===== config.mk =====
export PLATFORM = ihp-sg13g2
export DESIGN_NAME = shifter_sll_seq
export DESIGN_NICKNAME = d
export VERILOG_FILES = /design/src/rtl/alu_pkg.sv /design/src/rtl/shifter_sll_stage.sv /design/src/rtl/shifter_sll_seq.sv
export SDC_FILE = /design/constraint.sdc
export NUM_CORES = 1
export LEC_CHECK = 0
export BUFFER_PORTS_ARGS = -buffer_cell sg13g2_buf_2
export CAP_MARGIN = 0
export CORE_MARGIN = 20
export CORE_UTILIZATION = 34
export DETAILED_ROUTE_END_ITERATION = 8
export PLACE_DENSITY = 0.49
export SLEW_MARGIN = 20
export SYNTH_ARGS = -nofsm -noshare
export SYNTH_HDL_FRONTEND = slang
export SYNTH_SLANG_ARGS = --single-unit

===== constraint.sdc =====
create_clock -name clk -period 2.75 [get_ports clk]
set_input_delay 0.275 -clock clk [delete_from_list [all_inputs] [get_ports clk]]
set_output_delay 0.275 -clock clk [all_outputs]
set_load 0.02 [all_outputs]

===== src/rtl/alu_pkg.sv =====
// Shared ALU definitions: function codes, shifter FSM states and default widths.
//   SLL / SRL      : 6-bit function codes carried on the Signal input
//   state_t        : IDLE / SHIFT / DONE for the sequential shifters
//   DATA_W_DEF     : default operand width
//   SHAMT_W_DEF    : default shift-amount width (== number of barrel stages)
package alu_pkg;

  localparam int DATA_W_DEF  = 32;
  localparam int SHAMT_W_DEF = 5;

  localparam logic [5:0] SLL = 6'b000000;
  localparam logic [5:0] SRL = 6'b000010;

  typedef enum logic [1:0] {
    IDLE  = 2'b00,
    SHIFT = 2'b01,
    DONE  = 2'b10
  } state_t;

  // True when the function code selects a logical left shift.
  function automatic logic is_sll(input logic [5:0] fn);
    return (fn == SLL);
  endfunction

endpackage


===== src/rtl/shifter_sll_stage.sv =====
// One power-of-two stage of a left barrel shifter (combinational).
//   in    : value entering the stage
//   en    : apply this stage's shift when high, pass through otherwise
//   stage : stage index k; the shift distance is 2**k, zero-filled from bit 0
//   out   : stage result
module shifter_sll_stage
  import alu_pkg::*;
#(
  parameter int DATA_W  = DATA_W_DEF,
  parameter int SHAMT_W = SHAMT_W_DEF,
  parameter int STG_W   = 3
) (
  input  logic [DATA_W-1:0] in,
  input  logic              en,
  input  logic [STG_W-1:0]  stage,
  output logic [DATA_W-1:0] out
);

  // Distance needs one bit more than the stage count so 2**(SHAMT_W-1) fits.
  logic [SHAMT_W:0] dist_s;

  // Decode the stage index into a shift distance and apply it when enabled.
  always_comb begin
    dist_s = {{SHAMT_W{1'b0}}, 1'b1} << stage;
    if (en) begin
      out = in << dist_s;
    end else begin
      out = in;
    end
  end

endmodule


===== src/rtl/shifter_sll_seq.sv =====
// Multi-cycle logical left shifter: operands latched on start, one barrel
// stage applied per clock, fixed latency, one-cycle done pulse.
//   clk     : rising-edge clock
//   reset   : asynchronous active-low reset
//   start   : request, only honoured in IDLE
//   dataA   : value to shift (latched on accept)
//   dataB   : shift amount, low SHAMT_W bits used (latched on accept)
//   Signal  : function code (latched on accept); non-SLL codes yield 0
//   dataOut : registered result, held until the next completion
//   busy    : high whenever the FSM is not in IDLE
//   done    : one-cycle completion pulse
module shifter_sll_seq
  import alu_pkg::*;
#(
  parameter int DATA_W  = DATA_W_DEF,
  parameter int SHAMT_W = SHAMT_W_DEF
) (
  input  logic              clk,
  input  logic              reset,
  input  logic              start,
  input  logic [DATA_W-1:0] dataA,
  input  logic [DATA_W-1:0] dataB,
  input  logic [5:0]        Signal,
  output logic [DATA_W-1:0] dataOut,
  output logic              busy,
  output logic              done
);

  localparam int STG_W = (SHAMT_W > 1) ? $clog2(SHAMT_W) : 1;
  localparam logic [STG_W-1:0] LAST_STAGE = STG_W'(SHAMT_W - 1);

  state_t              state_r, state_nxt_s;
  logic [DATA_W-1:0]   acc_r, acc_nxt_s;
  logic [SHAMT_W-1:0]  amt_r, amt_nxt_s;
  logic [STG_W-1:0]    stage_r, stage_nxt_s;
  logic                ok_r, ok_nxt_s;
  logic [DATA_W-1:0]   dout_nxt_s;
  logic                busy_nxt_s, done_nxt_s;
  logic [DATA_W-1:0]   shifted_s;
  logic                stage_en_s;

  assign stage_en_s = amt_r[stage_r];

  shifter_sll_stage #(
    .DATA_W  (DATA_W),
    .SHAMT_W (SHAMT_W),
    .STG_W   (STG_W)
  ) u_stage (
    .in    (acc_r),
    .en    (stage_en_s),
    .stage (stage_r),
    .out   (shifted_s)
  );

  // State and datapath registers; reset aborts any operation in flight.
  always_ff @(posedge clk or negedge reset) begin
    if (!reset) begin
      state_r <= IDLE;
      acc_r   <= {DATA_W{1'b0}};
      amt_r   <= {SHAMT_W{1'b0}};
      stage_r <= {STG_W{1'b0}};
      ok_r    <= 1'b0;
      dataOut <= {DATA_W{1'b0}};
      busy    <= 1'b0;
      done    <= 1'b0;
    end else begin
      state_r <= state_nxt_s;
      acc_r   <= acc_nxt_s;
      amt_r   <= amt_nxt_s;
      stage_r <= stage_nxt_s;
      ok_r    <= ok_nxt_s;
      dataOut <= dout_nxt_s;
      busy    <= busy_nxt_s;
      done    <= done_nxt_s;
    end
  end

  // Next-state logic.
  always_comb begin
    state_nxt_s = state_r;
    case (state_r)
      IDLE: begin
        if (start) begin
          state_nxt_s = SHIFT;
        end else begin
          state_nxt_s = IDLE;
        end
      end
      SHIFT: begin
        if (stage_r == LAST_STAGE) begin
          state_nxt_s = DONE;
        end else begin
          state_nxt_s = SHIFT;
        end
      end
      DONE:    state_nxt_s = IDLE;
      default: state_nxt_s = IDLE;
    endcase
  end

  // Datapath and output next values; busy/done are derived from the next
  // state so they are registered in step with the FSM.
  always_comb begin
    acc_nxt_s   = acc_r;
    amt_nxt_s   = amt_r;
    stage_nxt_s = stage_r;
    ok_nxt_s    = ok_r;
    dout_nxt_s  = dataOut;
    case (state_r)
      IDLE: begin
        if (start) begin
          acc_nxt_s   = dataA;
          amt_nxt_s   = dataB[SHAMT_W-1:0];
          stage_nxt_s = {STG_W{1'b0}};
          ok_nxt_s    = is_sll(Signal);
        end else begin
          acc_nxt_s   = acc_r;
        end
      end
      SHIFT: begin
        acc_nxt_s   = shifted_s;
        stage_nxt_s = stage_r + {{(STG_W-1){1'b0}}, 1'b1};
        if (stage_r == LAST_STAGE) begin
          // Result is published on the same edge the last stage is applied.
          if (ok_r) begin
            dout_nxt_s = shifted_s;
          end else begin
            dout_nxt_s = {DATA_W{1'b0}};
          end
        end else begin
          dout_nxt_s = dataOut;
        end
      end
      DONE: begin
        acc_nxt_s = acc_r;
      end
      default: begin
        acc_nxt_s = acc_r;
      end
    endcase
    busy_nxt_s = (state_nxt_s != IDLE);
    done_nxt_s = (state_nxt_s == DONE);
  end

endmodule


===== ihp-sg13g2_excerpts/config.mk =====
# From ihp-sg13g2/config.mk (excerpt)
# A value set with ?= is a default, which the design's own settings replace.
export DONT_USE_CELLS += \
sg13g2_lgcp_1 \
sg13g2_sighold \
sg13g2_slgcp_1 \
sg13g2_dfrbp_2
export IO_PLACER_V ?= Metal2
export IO_PLACER_H ?= Metal3
export MIN_ROUTING_LAYER    ?= Metal2
export MAX_ROUTING_LAYER    ?= Metal5

===== ihp-sg13g2_excerpts/tech.lef =====
# From ihp-sg13g2/lef/sg13g2_tech.lef (excerpt)
LAYER Metal1
  TYPE ROUTING ;
  DIRECTION HORIZONTAL ;
  PITCH 0.42 ;
  WIDTH 0.16 ;
END Metal1
LAYER Metal2
  TYPE ROUTING ;
  DIRECTION VERTICAL ;
  PITCH 0.48 ;
  WIDTH 0.20 ;
END Metal2
LAYER Metal3
  TYPE ROUTING ;
  DIRECTION HORIZONTAL ;
  PITCH 0.42 ;
  WIDTH 0.20 ;
END Metal3
LAYER Metal4
  TYPE ROUTING ;
  DIRECTION VERTICAL ;
  PITCH 0.48 ;
  WIDTH 0.20 ;
END Metal4
LAYER Metal5
  TYPE ROUTING ;
  DIRECTION HORIZONTAL ;
  PITCH 0.42 ;
  WIDTH 0.20 ;
END Metal5
# From ihp-sg13g2/lef/sg13g2_stdcell.lef (excerpt)
SITE CoreSite
  CLASS CORE ;
  SIZE 0.48 BY 3.78 ;
END CoreSite

===== ihp-sg13g2_excerpts/setRC.tcl =====
# From ihp-sg13g2/setRC.tcl (excerpt)
# Resistance in kohm and capacitance in pF, per um of wire. Final timing uses extracted values instead.
set_layer_rc -layer Metal2 -resistance 2.53519E-03 -capacitance 1.69121E-04
set_layer_rc -layer Metal3 -resistance 1.54329E-03 -capacitance 1.82832E-04
set_layer_rc -layer Metal4 -resistance 6.31424E-04 -capacitance 1.66454E-04
set_layer_rc -layer Metal5 -resistance 6.84051E-04 -capacitance 8.57431E-05
set_wire_rc -signal -resistance 2.07259E-03 -capacitance 1.73072E-04
set_wire_rc -clock -resistance 2.48603E-03 -capacitance 1.44812E-04

===== ihp-sg13g2_excerpts/cells.lib =====
/* Excerpt of the cell library that the flow read, with its values unchanged. Cells: for some kinds
   of gate, the type with the most instances after synthesis of run 1. Some cells of the worst setup
   path after synthesis of run 1 are included. Some of that path's arcs have their delay table, with
   only the index points near the path's slews and loads. Of an arc's conditions, only those that
   set its delay on the path are kept. Everything else is left out. */
/* ihp-sg13g2/lib/sg13g2_stdcell_typ_1p20V_25C.lib */
library (sg13g2_stdcell_typ_1p20V_25C) {
  delay_model : table_lookup;
  capacitive_load_unit (1,pf);
  leakage_power_unit : "1pW";
  time_unit : "1ns";
  voltage_unit : "1V";
  nom_temperature : 25;
  nom_voltage : 1.2;
  operating_conditions (sg13g2_stdcell_typ_1p20V_25C) {
    process : 1;
    temperature : 25;
    voltage : 1.2;
  }
  lu_table_template (TIMING_DELAY_7x7ds1) {
    variable_1 : input_net_transition;
    variable_2 : total_output_net_capacitance;
  }
  cell (sg13g2_a22oi_1) {
    area : 10.8486;
    cell_leakage_power : 138.865;
    pin (Y) {
      direction : "output";
      function : "!((A1*A2)+(B1*B2))";
      timing () {
        related_pin : "A1";
        timing_sense : negative_unate;
        timing_type : combinational;
        when : "(A2 * B1)";
        cell_rise (TIMING_DELAY_7x7ds1) {
          index_1 ("0.0186, 0.0966");
          index_2 ("0.001, 0.0234, 0.039");
          values ( \
            "0.0540753, 0.18555, 0.275741", \
            "0.082028, 0.218856, 0.30942" \
          );
        }
      }
    }
    pin (A1) {
      direction : "input";
      capacitance : 0.00310361;
      rise_capacitance : 0.00308057;
      fall_capacitance : 0.00312665;
    }
    pin (A2) {
      direction : "input";
      capacitance : 0.00309569;
      rise_capacitance : 0.00314706;
      fall_capacitance : 0.00304433;
    }
    pin (B1) {
      direction : "input";
      capacitance : 0.00303787;
      rise_capacitance : 0.00317505;
      fall_capacitance : 0.0029007;
    }
    pin (B2) {
      direction : "input";
      capacitance : 0.00301539;
      rise_capacitance : 0.00307879;
      fall_capacitance : 0.002952;
    }
  }
  cell (sg13g2_and2_2) {
    area : 10.8864;
    pin (X) {
      direction : "output";
      function : "(A*B)";
      timing () {
        related_pin : "B";
        timing_sense : positive_unate;
        timing_type : combinational;
        cell_rise (TIMING_DELAY_7x7ds1) {
          index_1 ("0.0186, 0.0966");
          index_2 ("0.001, 0.0468");
          values ( \
            "0.0863817, 0.164218", \
            "0.119986, 0.198528" \
          );
        }
      }
    }
    pin (A) {
      direction : "input";
      capacitance : 0.00253864;
      rise_capacitance : 0.00254264;
      fall_capacitance : 0.00253463;
    }
    pin (B) {
      direction : "input";
      capacitance : 0.00255322;
      rise_capacitance : 0.00261141;
      fall_capacitance : 0.00249503;
    }
  }
  cell (sg13g2_buf_1) {
    area : 7.2576;
    cell_leakage_power : 110.317;
    pin (X) {
      direction : "output";
      function : "A";
    }
    pin (A) {
      direction : "input";
      capacitance : 0.00226339;
      rise_capacitance : 0.00229273;
      fall_capacitance : 0.00223405;
    }
  }
  cell (sg13g2_buf_8) {
    area : 23.5872;
    pin (X) {
      direction : "output";
      function : "A";
      timing () {
        related_pin : "A";
        timing_sense : positive_unate;
        timing_type : combinational;
        cell_rise (TIMING_DELAY_7x7ds1) {
          index_1 ("0.0186, 0.0966, 0.174, 0.3294");
          index_2 ("0.001, 0.1872");
          values ( \
            "0.0558704, 0.128711", \
            "0.0936785, 0.167695", \
            "0.118276, 0.194256", \
            "0.153844, 0.234287" \
          );
        }
      }
    }
    pin (A) {
      direction : "input";
      capacitance : 0.00856578;
      rise_capacitance : 0.00870885;
      fall_capacitance : 0.00842272;
    }
  }
  cell (sg13g2_dfrbpq_1) {
    area : 48.9888;
    cell_leakage_power : 510.516;
    pin (Q) {
      direction : "output";
      function : "IQ";
      timing () {
        related_pin : "CLK";
        timing_sense : non_unate;
        timing_type : rising_edge;
        cell_rise (TIMING_DELAY_7x7ds1) {
          index_1 ("0.0186, 0.0966");
          index_2 ("0.001, 0.0234");
          values ( \
            "0.156312, 0.221556", \
            "0.193883, 0.259702" \
          );
        }
      }
    }
    pin (CLK) {
      direction : "input";
      capacitance : 0.00276968;
      rise_capacitance : 0.00296935;
      fall_capacitance : 0.00253673;
    }
    pin (D) {
      direction : "input";
      capacitance : 0.00141962;
      rise_capacitance : 0.00140953;
      fall_capacitance : 0.00142972;
    }
    pin (RESET_B) {
      direction : "input";
      capacitance : 0.00508666;
      rise_capacitance : 0.00509659;
      fall_capacitance : 0.00507838;
    }
    ff (IQ,IQN) {
      clear : "RESET_B'";
      clocked_on : "CLK";
      next_state : "D";
    }
  }
  cell (sg13g2_nand2_1) {
    area : 7.2576;
    cell_leakage_power : 81.2456;
    pin (Y) {
      direction : "output";
      function : "!(A*B)";
    }
    pin (A) {
      direction : "input";
      capacitance : 0.00288593;
      rise_capacitance : 0.00292764;
      fall_capacitance : 0.00284422;
    }
    pin (B) {
      direction : "input";
      capacitance : 0.00297812;
      rise_capacitance : 0.00309603;
      fall_capacitance : 0.0028602;
    }
  }
  cell (sg13g2_nand2_2) {
    area : 10.8864;
    pin (Y) {
      direction : "output";
      function : "!(A*B)";
      timing () {
        related_pin : "B";
        timing_sense : negative_unate;
        timing_type : combinational;
        cell_fall (TIMING_DELAY_7x7ds1) {
          index_1 ("0.0186, 0.0966");
          index_2 ("0.001, 0.0468");
          values ( \
            "0.0335398, 0.133185", \
            "0.0573555, 0.170153" \
          );
        }
      }
    }
    pin (A) {
      direction : "input";
      capacitance : 0.00559162;
      rise_capacitance : 0.00568422;
      fall_capacitance : 0.00549903;
    }
    pin (B) {
      direction : "input";
      capacitance : 0.00571313;
      rise_capacitance : 0.00595231;
      fall_capacitance : 0.00547395;
    }
  }
  cell (sg13g2_o21ai_1) {
    area : 9.072;
    cell_leakage_power : 126.64;
    pin (Y) {
      direction : "output";
      function : "!((A1+A2)*B1)";
      timing () {
        related_pin : "A1";
        timing_sense : negative_unate;
        timing_type : combinational;
        cell_rise (TIMING_DELAY_7x7ds1) {
          index_1 ("0.0186, 0.0966");
          index_2 ("0.001, 0.0234");
          values ( \
            "0.0668415, 0.223627", \
            "0.0953483, 0.256032" \
          );
        }
      }
    }
    pin (A1) {
      direction : "input";
      capacitance : 0.00337155;
      rise_capacitance : 0.00346418;
      fall_capacitance : 0.00327892;
    }
    pin (A2) {
      direction : "input";
      capacitance : 0.0033406;
      rise_capacitance : 0.00352754;
      fall_capacitance : 0.00315366;
    }
    pin (B1) {
      direction : "input";
      capacitance : 0.00320963;
      rise_capacitance : 0.00329962;
      fall_capacitance : 0.00311964;
    }
  }
}

## Word level (Yosys, flattened, before mapping)

Cells that the tools add are included.

| storage, ports and cells | value |
|---|---|
| bits of input ports | 73 |
| flip-flop bits (word level) | 77 |
| logic and storage cells | 34 |
| output and inout bits | 34 |

| cells by class | value |
|---|---|
| magnitude comparators | 1 |
| shift operators | 2 |
| $add $sub $neg | 1 |
| reductions and logical operators | 7 |
| muxes and demuxes | 11 |
| equal/unequal tests | 4 |

Operators with widths:

| operator | count |
|---|---|
| $mux W32 | 3 |
| $pmux W32 S2 | 1 |
| $shl A32 B6 Y32 | 1 |
| $logic_not A6 Y1 | 1 |
| $pmux W3 S2 | 1 |
| $reduce_and A2 Y1 | 3 |
| $shl A1 B3 Y6 const A | 1 |
| $lt A3 B4 Y1 const B | 1 |
| $pmux W2 S2 | 1 |
| $reduce_bool A2 Y1 | 2 |
| $add A3 B1 Y3 const B | 1 |
| $bmux W1 S3 | 1 |
| $eq A3 B3 Y1 const B | 1 |
| $mux W3 | 1 |
| $eq A2 B1 Y1 const B | 1 |
| $eq A2 B2 Y1 const B | 1 |
| $logic_not A2 Y1 | 1 |
| $mux W1 | 2 |
| $mux W2 | 1 |
| $ne A2 B2 Y1 const B | 1 |

## Depth between registers and ports, before layout

Gate-level depths: netlist of run 1.

| depth | value |
|---|---|
| depth after elaboration | 4 |
| mapped depth | 10 |
| depth with buffers taken out | 6 |

## Modules after synthesis

Synthesis of run 1 repeated with hierarchy kept, for this count alone.

| second synthesis, totals | value |
|---|---|
| cell total of the unflattened synthesis | 535 |
| area total of the unflattened synthesis | 8989.0 sq um |

Modules (own cells, without submodules):

| module | cells an instance | instances | area each (sq um) | sequential area each (sq um) |
|---|---|---|---|---|
| shifter_sll_seq | 293 | 1 | 6277.7 | 3723.1 |
| shifter_sll_stage | 242 | 1 | 2711.2 | 0.0 |

## Worst setup path after synthesis of run 1

No wires, ideal clock.

| path | value |
|---|---|
| path type | flip-flop to flip-flop |
| start point | reg stage_r[0] |
| end point | reg dataOut[7] |
| data arrival time | 1086 ps |
| setup slack | 1537 ps |
| setup time | 127 ps |
| data required time | 2623 ps |
| buffers on the path | 4 |
| cell stages (with the launch flop) | 10 |
| clock period less this slack | 1213 ps |
| cells stage by stage | dfrbpq_1 buf_8 mux2_2 a22oi_1 buf_8 and2_2 buf_8 nand2_2 buf_8 o21ai_1 |

| on the way | value |
|---|---|
| longest elaborated chain between the ends | 4 |
| elaborated cells on any way between the ends | 8 |
| those cells by class | eq/ne: 1; shift: 2; mux: 4; reduce/logical: 1 |

Ends and longest elaborated chain:

| element | RTL line | source |
|---|---|---|
| start: declaration | shifter_sll_seq.sv:35 | `logic [STG_W-1:0] stage_r, stage_nxt_s;` |
| start signal: assignment | shifter_sll_seq.sv:61 | `stage_r <= {STG_W{1'b0}};` |
| start signal: assignment | shifter_sll_seq.sv:70 | `stage_r <= stage_nxt_s;` |
| $shl A1 B3 Y6 or $bmux W1 S3 (tied branches) | shifter_sll_stage.sv:24, shifter_sll_seq.sv:42 |  |
| $shl A32 B6 Y32 or $mux W1 (tied branches) | shifter_sll_stage.sv:26, shifter_sll_seq.sv:42 |  |
| $mux W32 | shifter_sll_stage.sv:25 | `if (en) begin` |
| $mux W32 | shifter_sll_seq.sv:125 | `if (ok_r) begin` |
| end signal: assignment | shifter_sll_seq.sv:63 | `dataOut <= {DATA_W{1'b0}};` |
| end signal: assignment | shifter_sll_seq.sv:72 | `dataOut <= dout_nxt_s;` |
| end: declaration | shifter_sll_seq.sv:24 | `output logic [DATA_W-1:0] dataOut,` |

Several ways; a longest one is shown, not always the timed one. The select of a mux whose other input is x is not followed.
A chain may end at the register's enable or synchronous reset.

## Worst setup path after layout of run 1

| path | value |
|---|---|
| start point | reg stage_r[0] |
| end point | reg acc_r[31] |

| on the way | value |
|---|---|
| longest elaborated chain between the ends | 4 |
| elaborated cells on any way between the ends | 6 |
| those cells by class | shift: 2; mux: 4 |

Ends and longest elaborated chain:

| element | RTL line | source |
|---|---|---|
| $shl A1 B3 Y6 or $bmux W1 S3 (tied branches) | shifter_sll_stage.sv:24, shifter_sll_seq.sv:42 |  |
| $shl A32 B6 Y32 or $mux W1 (tied branches) | shifter_sll_stage.sv:26, shifter_sll_seq.sv:42 |  |
| $mux W32 (*) | shifter_sll_stage.sv:25 |  |
| $pmux W32 S2 (*) | shifter_sll_seq.sv:109 | `case (state_r)` |
| end signal: assignment | shifter_sll_seq.sv:59 | `acc_r <= {DATA_W{1'b0}};` |
| end signal: assignment | shifter_sll_seq.sv:68 | `acc_r <= acc_nxt_s;` |
| end: declaration | shifter_sll_seq.sv:33 | `logic [DATA_W-1:0] acc_r, acc_nxt_s;` |

Mark *: on every way between the ends. The rest lies on a longest branch, timed or not. The select of a mux whose other input is x is not followed.

## Cells and area after synthesis of run 1, for the excerpt's cell types

Cells by type:

| cell | count | total area (sq um) |
|---|---|---|
| o21ai_1 | 82 | 743.9 |
| dfrbpq_1 | 76 | 3723.1 |
| nand2_1 | 64 | 464.5 |
| a22oi_1 | 38 | 412.2 |
| buf_1 | 35 | 254.0 |
| buf_8 | 9 | 212.3 |
| nand2_2 | 2 | 21.8 |
| and2_2 | 1 | 10.9 |
| types not in the excerpt (26) | 279 | 3108.1 |
| total | 586 | 8950.8 |

## Cell delays on the worst setup path before layout of run 1

No wires, ideal clock.

| start of the path | value |
|---|---|
| path type | flip-flop to flip-flop |
| clock arrival at the launching flip-flop | 0.0000 ns |

Arcs:

| cell | timing arc | edges | input slew (ns) | output load (pF) | arc delay (ns) | output arrival (ns) |
|---|---|---|---|---|---|---|
| dfrbpq_1 | CLK to Q | rise to rise | 0.0000 | 0.0087 | 0.1698 | 0.1698 |
| buf_8 | A to X | rise to rise | 0.0467 | 0.0197 | 0.0769 | 0.2466 |
| mux2_2 | S to X | rise to fall | 0.0247 | 0.0174 | 0.1908 | 0.4374 |
| a22oi_1 | A1 to Y | fall to rise | 0.0582 | 0.0113 | 0.1299 | 0.5673 |
| buf_8 | A to X | rise to rise | 0.1349 | 0.0338 | 0.1190 | 0.6863 |
| and2_2 | B to X | rise to rise | 0.0353 | 0.0087 | 0.1067 | 0.7930 |
| buf_8 | A to X | rise to rise | 0.0381 | 0.0330 | 0.0779 | 0.8709 |
| nand2_2 | B to Y | rise to fall | 0.0306 | 0.0084 | 0.0537 | 0.9246 |
| buf_8 | A to X | fall to fall | 0.0472 | 0.0328 | 0.0879 | 1.0125 |
| o21ai_1 | A1 to Y | fall to rise | 0.0287 | 0.0014 | 0.0734 | 1.0859 |

| end of the path | value |
|---|---|
| data arrival time | 1.0859 ns |
| data required time | 2.6227 ns |
| setup slack | 1.5368 ns |

==> results of run 1 <==
==> Yosys cell counts <==
cell,instances
o21ai_1,82
dfrbpq_1,76
nand2_1,64
a22oi_1,38
buf_1,35
inv_1,30
mux2_1,30
nor2_1,27
a221oi_1,25
nand3_1,25
a21oi_1,21
nand2b_1,15
and2_1,13
buf_2,12
nor2b_1,11
buf_8,9
nor3_1,9
buf_4,8
nand4_1,8
a21oi_2,5
and3_1,5
and4_1,5
nor4_1,5
a21o_1,4
mux4_1,4
nor2_2,4
or3_1,4
nand3b_1,3
nand2_2,2
nor2b_2,2
or2_1,2
and2_2,1
mux2_2,1
or4_1,1
==> per-layer routing <==
layer   track usage  wire (um)  share of wire  up-vias
Metal5            0         78         0.0032        -
Metal4      0.00279       1080          0.044        5
Metal3        0.136      11700           0.47      145
Metal2        0.191      11700           0.48     2266
Metal1            -          -              -     2361
==> sequential cells by signal, indices dropped and copies added (netlist names) <==
register and flops:
stage_r 3, ok_r 1, state_r 1, done 1, dataOut 32, busy 1
acc_r 32, amt_r 5
==> through the flow <==
step / instances / area, um^2 / worst slack, ps
finish: 690 / 10200 / 636
global route: 690 / 10200 / 486
CTS: 690 / 10200 / 655
detailed placement: 669 / 9470 / 679
global placement: 669 / 9470 / 692
floorplan: 586 / 8950 / 1540
==> worst register-to-register path, stage by stage, from the launching register on <==
cell and delay [ps]:
dfrbpq_1 240, buf_1 210, mux2_2 280, a22oi_1 310
and2_2 250, buf_1 280, a221oi_1 290, o21ai_1 140
==> power by group <==
| group | internal (mW) | switching, mW |
|---|---|---|
| clock network | 0.873 | 0.370 |
| registers | 1.99 | 0.325 |
| logic | 0.951 | 1.50 |
==> final timing paths <==
path                                    startpoint                       to  slack [ps]
max in group asynchronous                    reset  dataOut[11]$_DFFE_PN0P_        1810
hold reg to reg            dataOut[10]$_DFFE_PN0P_  dataOut[10]$_DFFE_PN0P_         280
hold / removal                            dataA[0]     acc_r[0]$_DFFE_PN0P_         150
setup / recovery            stage_r[0]$_DFFE_PN0P_    acc_r[31]$_DFFE_PN0P_         640
min in group asynchronous                    reset    acc_r[15]$_DFFE_PN0P_         220
setup reg to reg            stage_r[0]$_DFFE_PN0P_    acc_r[31]$_DFFE_PN0P_         640
==> logic make-up (layout without fill, tap and decap cells) <==
| kind of cell | Yosys count | after routing | share of synthesized area |
|---|---|---|---|
| mux | 35 | 35 | 0.0801 |
| buf+inv | 94 | 198 | 0.0955 |
| flops | 76 | 76 | 0.416 |
| compound gates | 175 | 175 | 0.205 |
| simple gates | 206 | 206 | 0.204 |
==> final cells by class <==
cell class | count | area share
Inverter | 30 | 0.0159
Sequential cell | 76 | 0.364
Clock inverter | 4 | 0.00213
Clock buffer | 17 | 0.0732
Timing Repair Buffer | 147 | 0.118
Multi-Input combinational cell | 416 | 0.427
==> layout by cell type (no fill, tap or decap), types with 5 or more instances in the layout <==
cell      synthesis  routed
and4_1            5       5
nand3_1          25      25
nand4_1           8       8
a221oi_1         25      25
inv_1            30      34
and3_1            5       5
nor3_1            9       9
mux2_1           30      30
a21oi_2           5       5
and2_1           13      13
nand2_1          64      64
a22oi_1          38      38
dfrbpq_1         76      76
nor2b_1          11      11
nor4_1            5       5
o21ai_1          82      82
a21oi_1          21      21
buf_16            0      16
buf_1            35      68
nand2b_1         15      15
buf_2            12      79
nor2_1           27      27
==> impl_metrics.ini, run 1 <==
[status]
status = complete, but fails checks
violations = max-fanout violations

[power]
peakVddDrop_mv = 10.7
leakagePower_nw = 1010
total_power_mw = 6.02
p_per_area_mw_per_mm2 = 588

[worst_setup_path]
worstSetupPathDepth = 7
reg2reg_depth = 7
crit_slowest_cell = a22oi_1
worstPathCellList = buf_1 -> mux2_2 -> a22oi_1 -> and2_2 -> buf_1 -> a221oi_1 -> o21ai_1
crit_arrival_ps = 2270
max_stage_delay_ps = 310
cp_data_required_time_ps = 2900
worstSetupPathType = reg -> reg
worst-path-buf-inv = 2
cpLargestDelayFamily = compound AO/OA/AOI/OAI gates
critPathMaxFanout = 8
start_kind = flip-flop
endpoint_kind = flip-flop
timing.critical_path.mode_cell = buf_1

[drt]
route.detailed.drc = 0
vias_per_cell = 6.92
ant_nets = 0
vias = 4777
avgRoutedWirePerCell_um = 35.6
drt-total-wl_um = 24600
drt_first_pass_iters = 4
first_iter_violations = 305

[yosys]
ys_warn_count = 1
syn_area_mm2 = 0.00895
ys_seq_area_frac = 0.416
ys_ff_latch = 76
synth.avg_cell_area_um2 = 15.3
synth_top_area_share = 0.416
syn_inst = 586
synth_nets = 659
yosysTopAreaCell = dfrbpq_1
synth.area.top_cells = dfrbpq_1 (42%), o21ai_1 (8.3%), mux2_1 (6.1%)
synth_cell_types = 34

[clock_network]
clk_pin_slew_ps = 30
cts_tree = built
post_cts.repair.setup_buffers = 0
clock_latency_ps = 300
hold_buffers = 0
clock_sinks = 76
cts_root_buffer = buf_8
cts_max_path_buffers = 2
htreeDepth = 4
cts_buffers = 17
cts-resized-gates = 0

[global_routing]
grt_first_pass_wirelength_um = 37300
grt_max_degree = 17
antenna_found_initial = 0
grt_usage = 0.0810
grt.overflow.total = 0
first_global_vias = 4965

[layout]
nNetsFinal = 761
fin_util = 0.399
fillers = 1664
seqCellArea_mm2 = 0.00372
multi_input_area_mm2 = 0.00437
area_growth_pct = 14.4
drive_gt1_frac = 0.161
antennaDiodeCount = 0

[min_path]
hold_path_class = in -> reg
hold_depth = 3

[floorplan]
die_y_um = 202
chipWidth_um = 202
coreArea_mm2 = 0.0257
io_pins = 107
nWellTaps = 0
start_util = 0.349
fp-row-count = 42
die_area_mm2 = 0.0409

[sta]
max_freq_mhz = 473
hold_slack_ps = 149
fin_crit_sh = 0.769
slew_headroom = 0.765
min_period_ps = 2110
final.setup_skew_ps = 6.32
tightestPinTransition_ps = 589
hold_violations = 0
drv_fanout = 1
report.final.slew_viol_count = 0
setup_viol = 0
rsz0062_at_grt = no
final.setup.tns_ps = 0

[placed_design]
io_buffers = 79
place.gp.congestion = 0.523
dpl.hpwl_um = 19500

[run]
drv_cap = 0
Note: power is estimated with default switching activity, not from simulation.
==> inputs of run 2 (changes only) <==
- PLACE_DENSITY: 0.49 -> 0.51
- clock period: 2.75 -> 1.8 ns (I/O delays scaled with it)
==> impl_metrics.ini, run 2 (synthesis gave the netlist of run 1 again) <==
[run]
drv_cap = 0

[layout]
fillers = 1648
final_common_cell = buf_2
area_growth_pct = 17.3
stdcell_count = 712
reg.largest.list = acc_r: 32 flops, dataOut: 32 flops, amt_r: 5 flops
drive_gt1_frac = 0.171
antennaDiodeCount = 0
final_cell_mix = buf_2 (89), o21ai_1 (82), dfrbpq_1 (76), buf_1 (72), nand2_1 (64)
nNetsFinal = 783

[clock_network]
cts_root_buffer = buf_8
clock_latency_ps = 310
cts_max_path_buffers = 2
clk_pin_slew_ps = 30
htreeDepth = 4
cts_tree = built
clock_sinks = 76
cts_buffers = 17

[worst_setup_path]
endpoint_kind = flip-flop
crit_arrival_ps = 1810
start_kind = flip-flop
worstSetupPathType = reg -> reg
cp_data_required_time_ps = 1970
critPathMaxFanout = 8

[power]
peakVddDrop_mv = 11.3
p_seq_frac = 0.382
p_per_area_mw_per_mm2 = 886
pwr-share-clk = 0.206
leakagePower_nw = 1000
switchingPower_mw = 3.37
p_int_mw = 5.94
combPwrFrac = 0.412
total_power_mw = 9.31
p_sw_frac = 0.362

[drt]
drt-total-wl_um = 24400
first_iter_violations = 360
dr_wl_metal3_um = 11100
wl_metal2_um = 12100
avgRoutedWirePerCell_um = 34.3
vias_per_cell = 6.84
vias = 4869
route.detailed.drc = 0
ant_nets = 0
metal4_wirelength_um = 1230
drt_first_pass_iters = 4
topRoutingLayerUsed = Metal5

[global_routing]
grt_first_pass_wirelength_um = 37100
grt_max_degree = 17
first_global_vias = 5038
grt.overflow.total = 0
grt_usage = 0.0802
antenna_found_initial = 0

[floorplan]
start_util = 0.349
io_pins = 107
coreArea_mm2 = 0.0257
nWellTaps = 0
die_y_um = 202
fp-row-count = 42
die_area_mm2 = 0.0409
chipWidth_um = 202

[sta]
hold_slack_ps = 73.3
worst_slack_ps = 158
max_freq_mhz = 609
tightestPinTransition_ps = 339
drv_fanout = 1
final.setup.tns_ps = 0
hold_violations = 0
rsz0062_at_grt = no
fin_crit_sh = 0.912
final.setup_skew_ps = 25.2
setup_viol = 0
report.final.slew_viol_count = 0
slew_headroom = 0.865
min_period_ps = 1640

[placed_design]
dpl_worst_slack_ps = 154
dpl.hpwl_um = 19600
dpl.cell_count = 684
place.gp.congestion = 0.526
io_buffers = 79

[status]
status = complete, but fails checks
violations = max-fanout violations

[min_path]
hold_path_class = in -> reg
[run 2: final cells by class]
cell class	instances	area, um^2	share of cell area
repair buffers	169	1470	0.140
flip-flops and latches	76	3720	0.355
clock inverters	4	21.8	0.00207
clock buffers	17	749	0.0714
multi-input cells	416	4370	0.417
inverters	30	163	0.0156
[run 2: path summary, 6_finish.rpt]
check,slack (ps),endpoint,start,cells past startpoint
worst max register to register,160,acc_r[4]$_DFFE_PN0P_,stage_r[0]$_DFFE_PN0P_,8
worst max-delay path,160,acc_r[4]$_DFFE_PN0P_,stage_r[0]$_DFFE_PN0P_,8
min in group asynchronous,100,dataOut[2]$_DFFE_PN0P_,reset,1
worst min register to register,280,dataOut[8]$_DFFE_PN0P_,dataOut[8]$_DFFE_PN0P_,2
max in group asynchronous,1150,dataOut[18]$_DFFE_PN0P_,reset,3
worst min-delay path,70,acc_r[1]$_DFFE_PN0P_,dataA[1],3
[run 2: metal layers]
metal | vias to the layer above | track usage
Metal1 | 2407 | -
Metal2 | 2278 | 0.196
Metal3 | 178 | 0.129
Metal4 | 6 | 0.00333
Metal5 | - | 0
[run 2: per-stage QoR]
stage                      util  cell area [um^2]
after global routing      0.409             10500
after floorplan               -              8950
after global placement    0.374              9610
after CTS                 0.404             10400
final                     0.409             10500
after detailed placement  0.374              9610
[run 2: worst max-delay path: stages (launching register included)]
cell	delay [ps]
dfrbpq_1	270
mux2_2	270
a22oi_1	110
buf_2	160
buf_2	130
and3_1	210
nor2_2	140
buf_8	120
o21ai_1	90
[run 2: timing repair]
action                     CTS  global route
hold buffers                 0             7
resized for setup            0             1
hold endpoints to repair     0             7
setup endpoints to repair    0             3
setup buffers                0             0
[run 2: power by group through the flow]
stage | clock network [mW] | logic (mW) | registers (mW)
floorplan | 0 | 3.05 | 3.28
global placement | 0 | 3.73 | 3.57
detailed placement | 0 | 3.75 | 3.57
CTS | 1.95 | 3.78 | 3.56
global route | 2.04 | 4.21 | 3.61
finish | 1.92 | 3.84 | 3.55
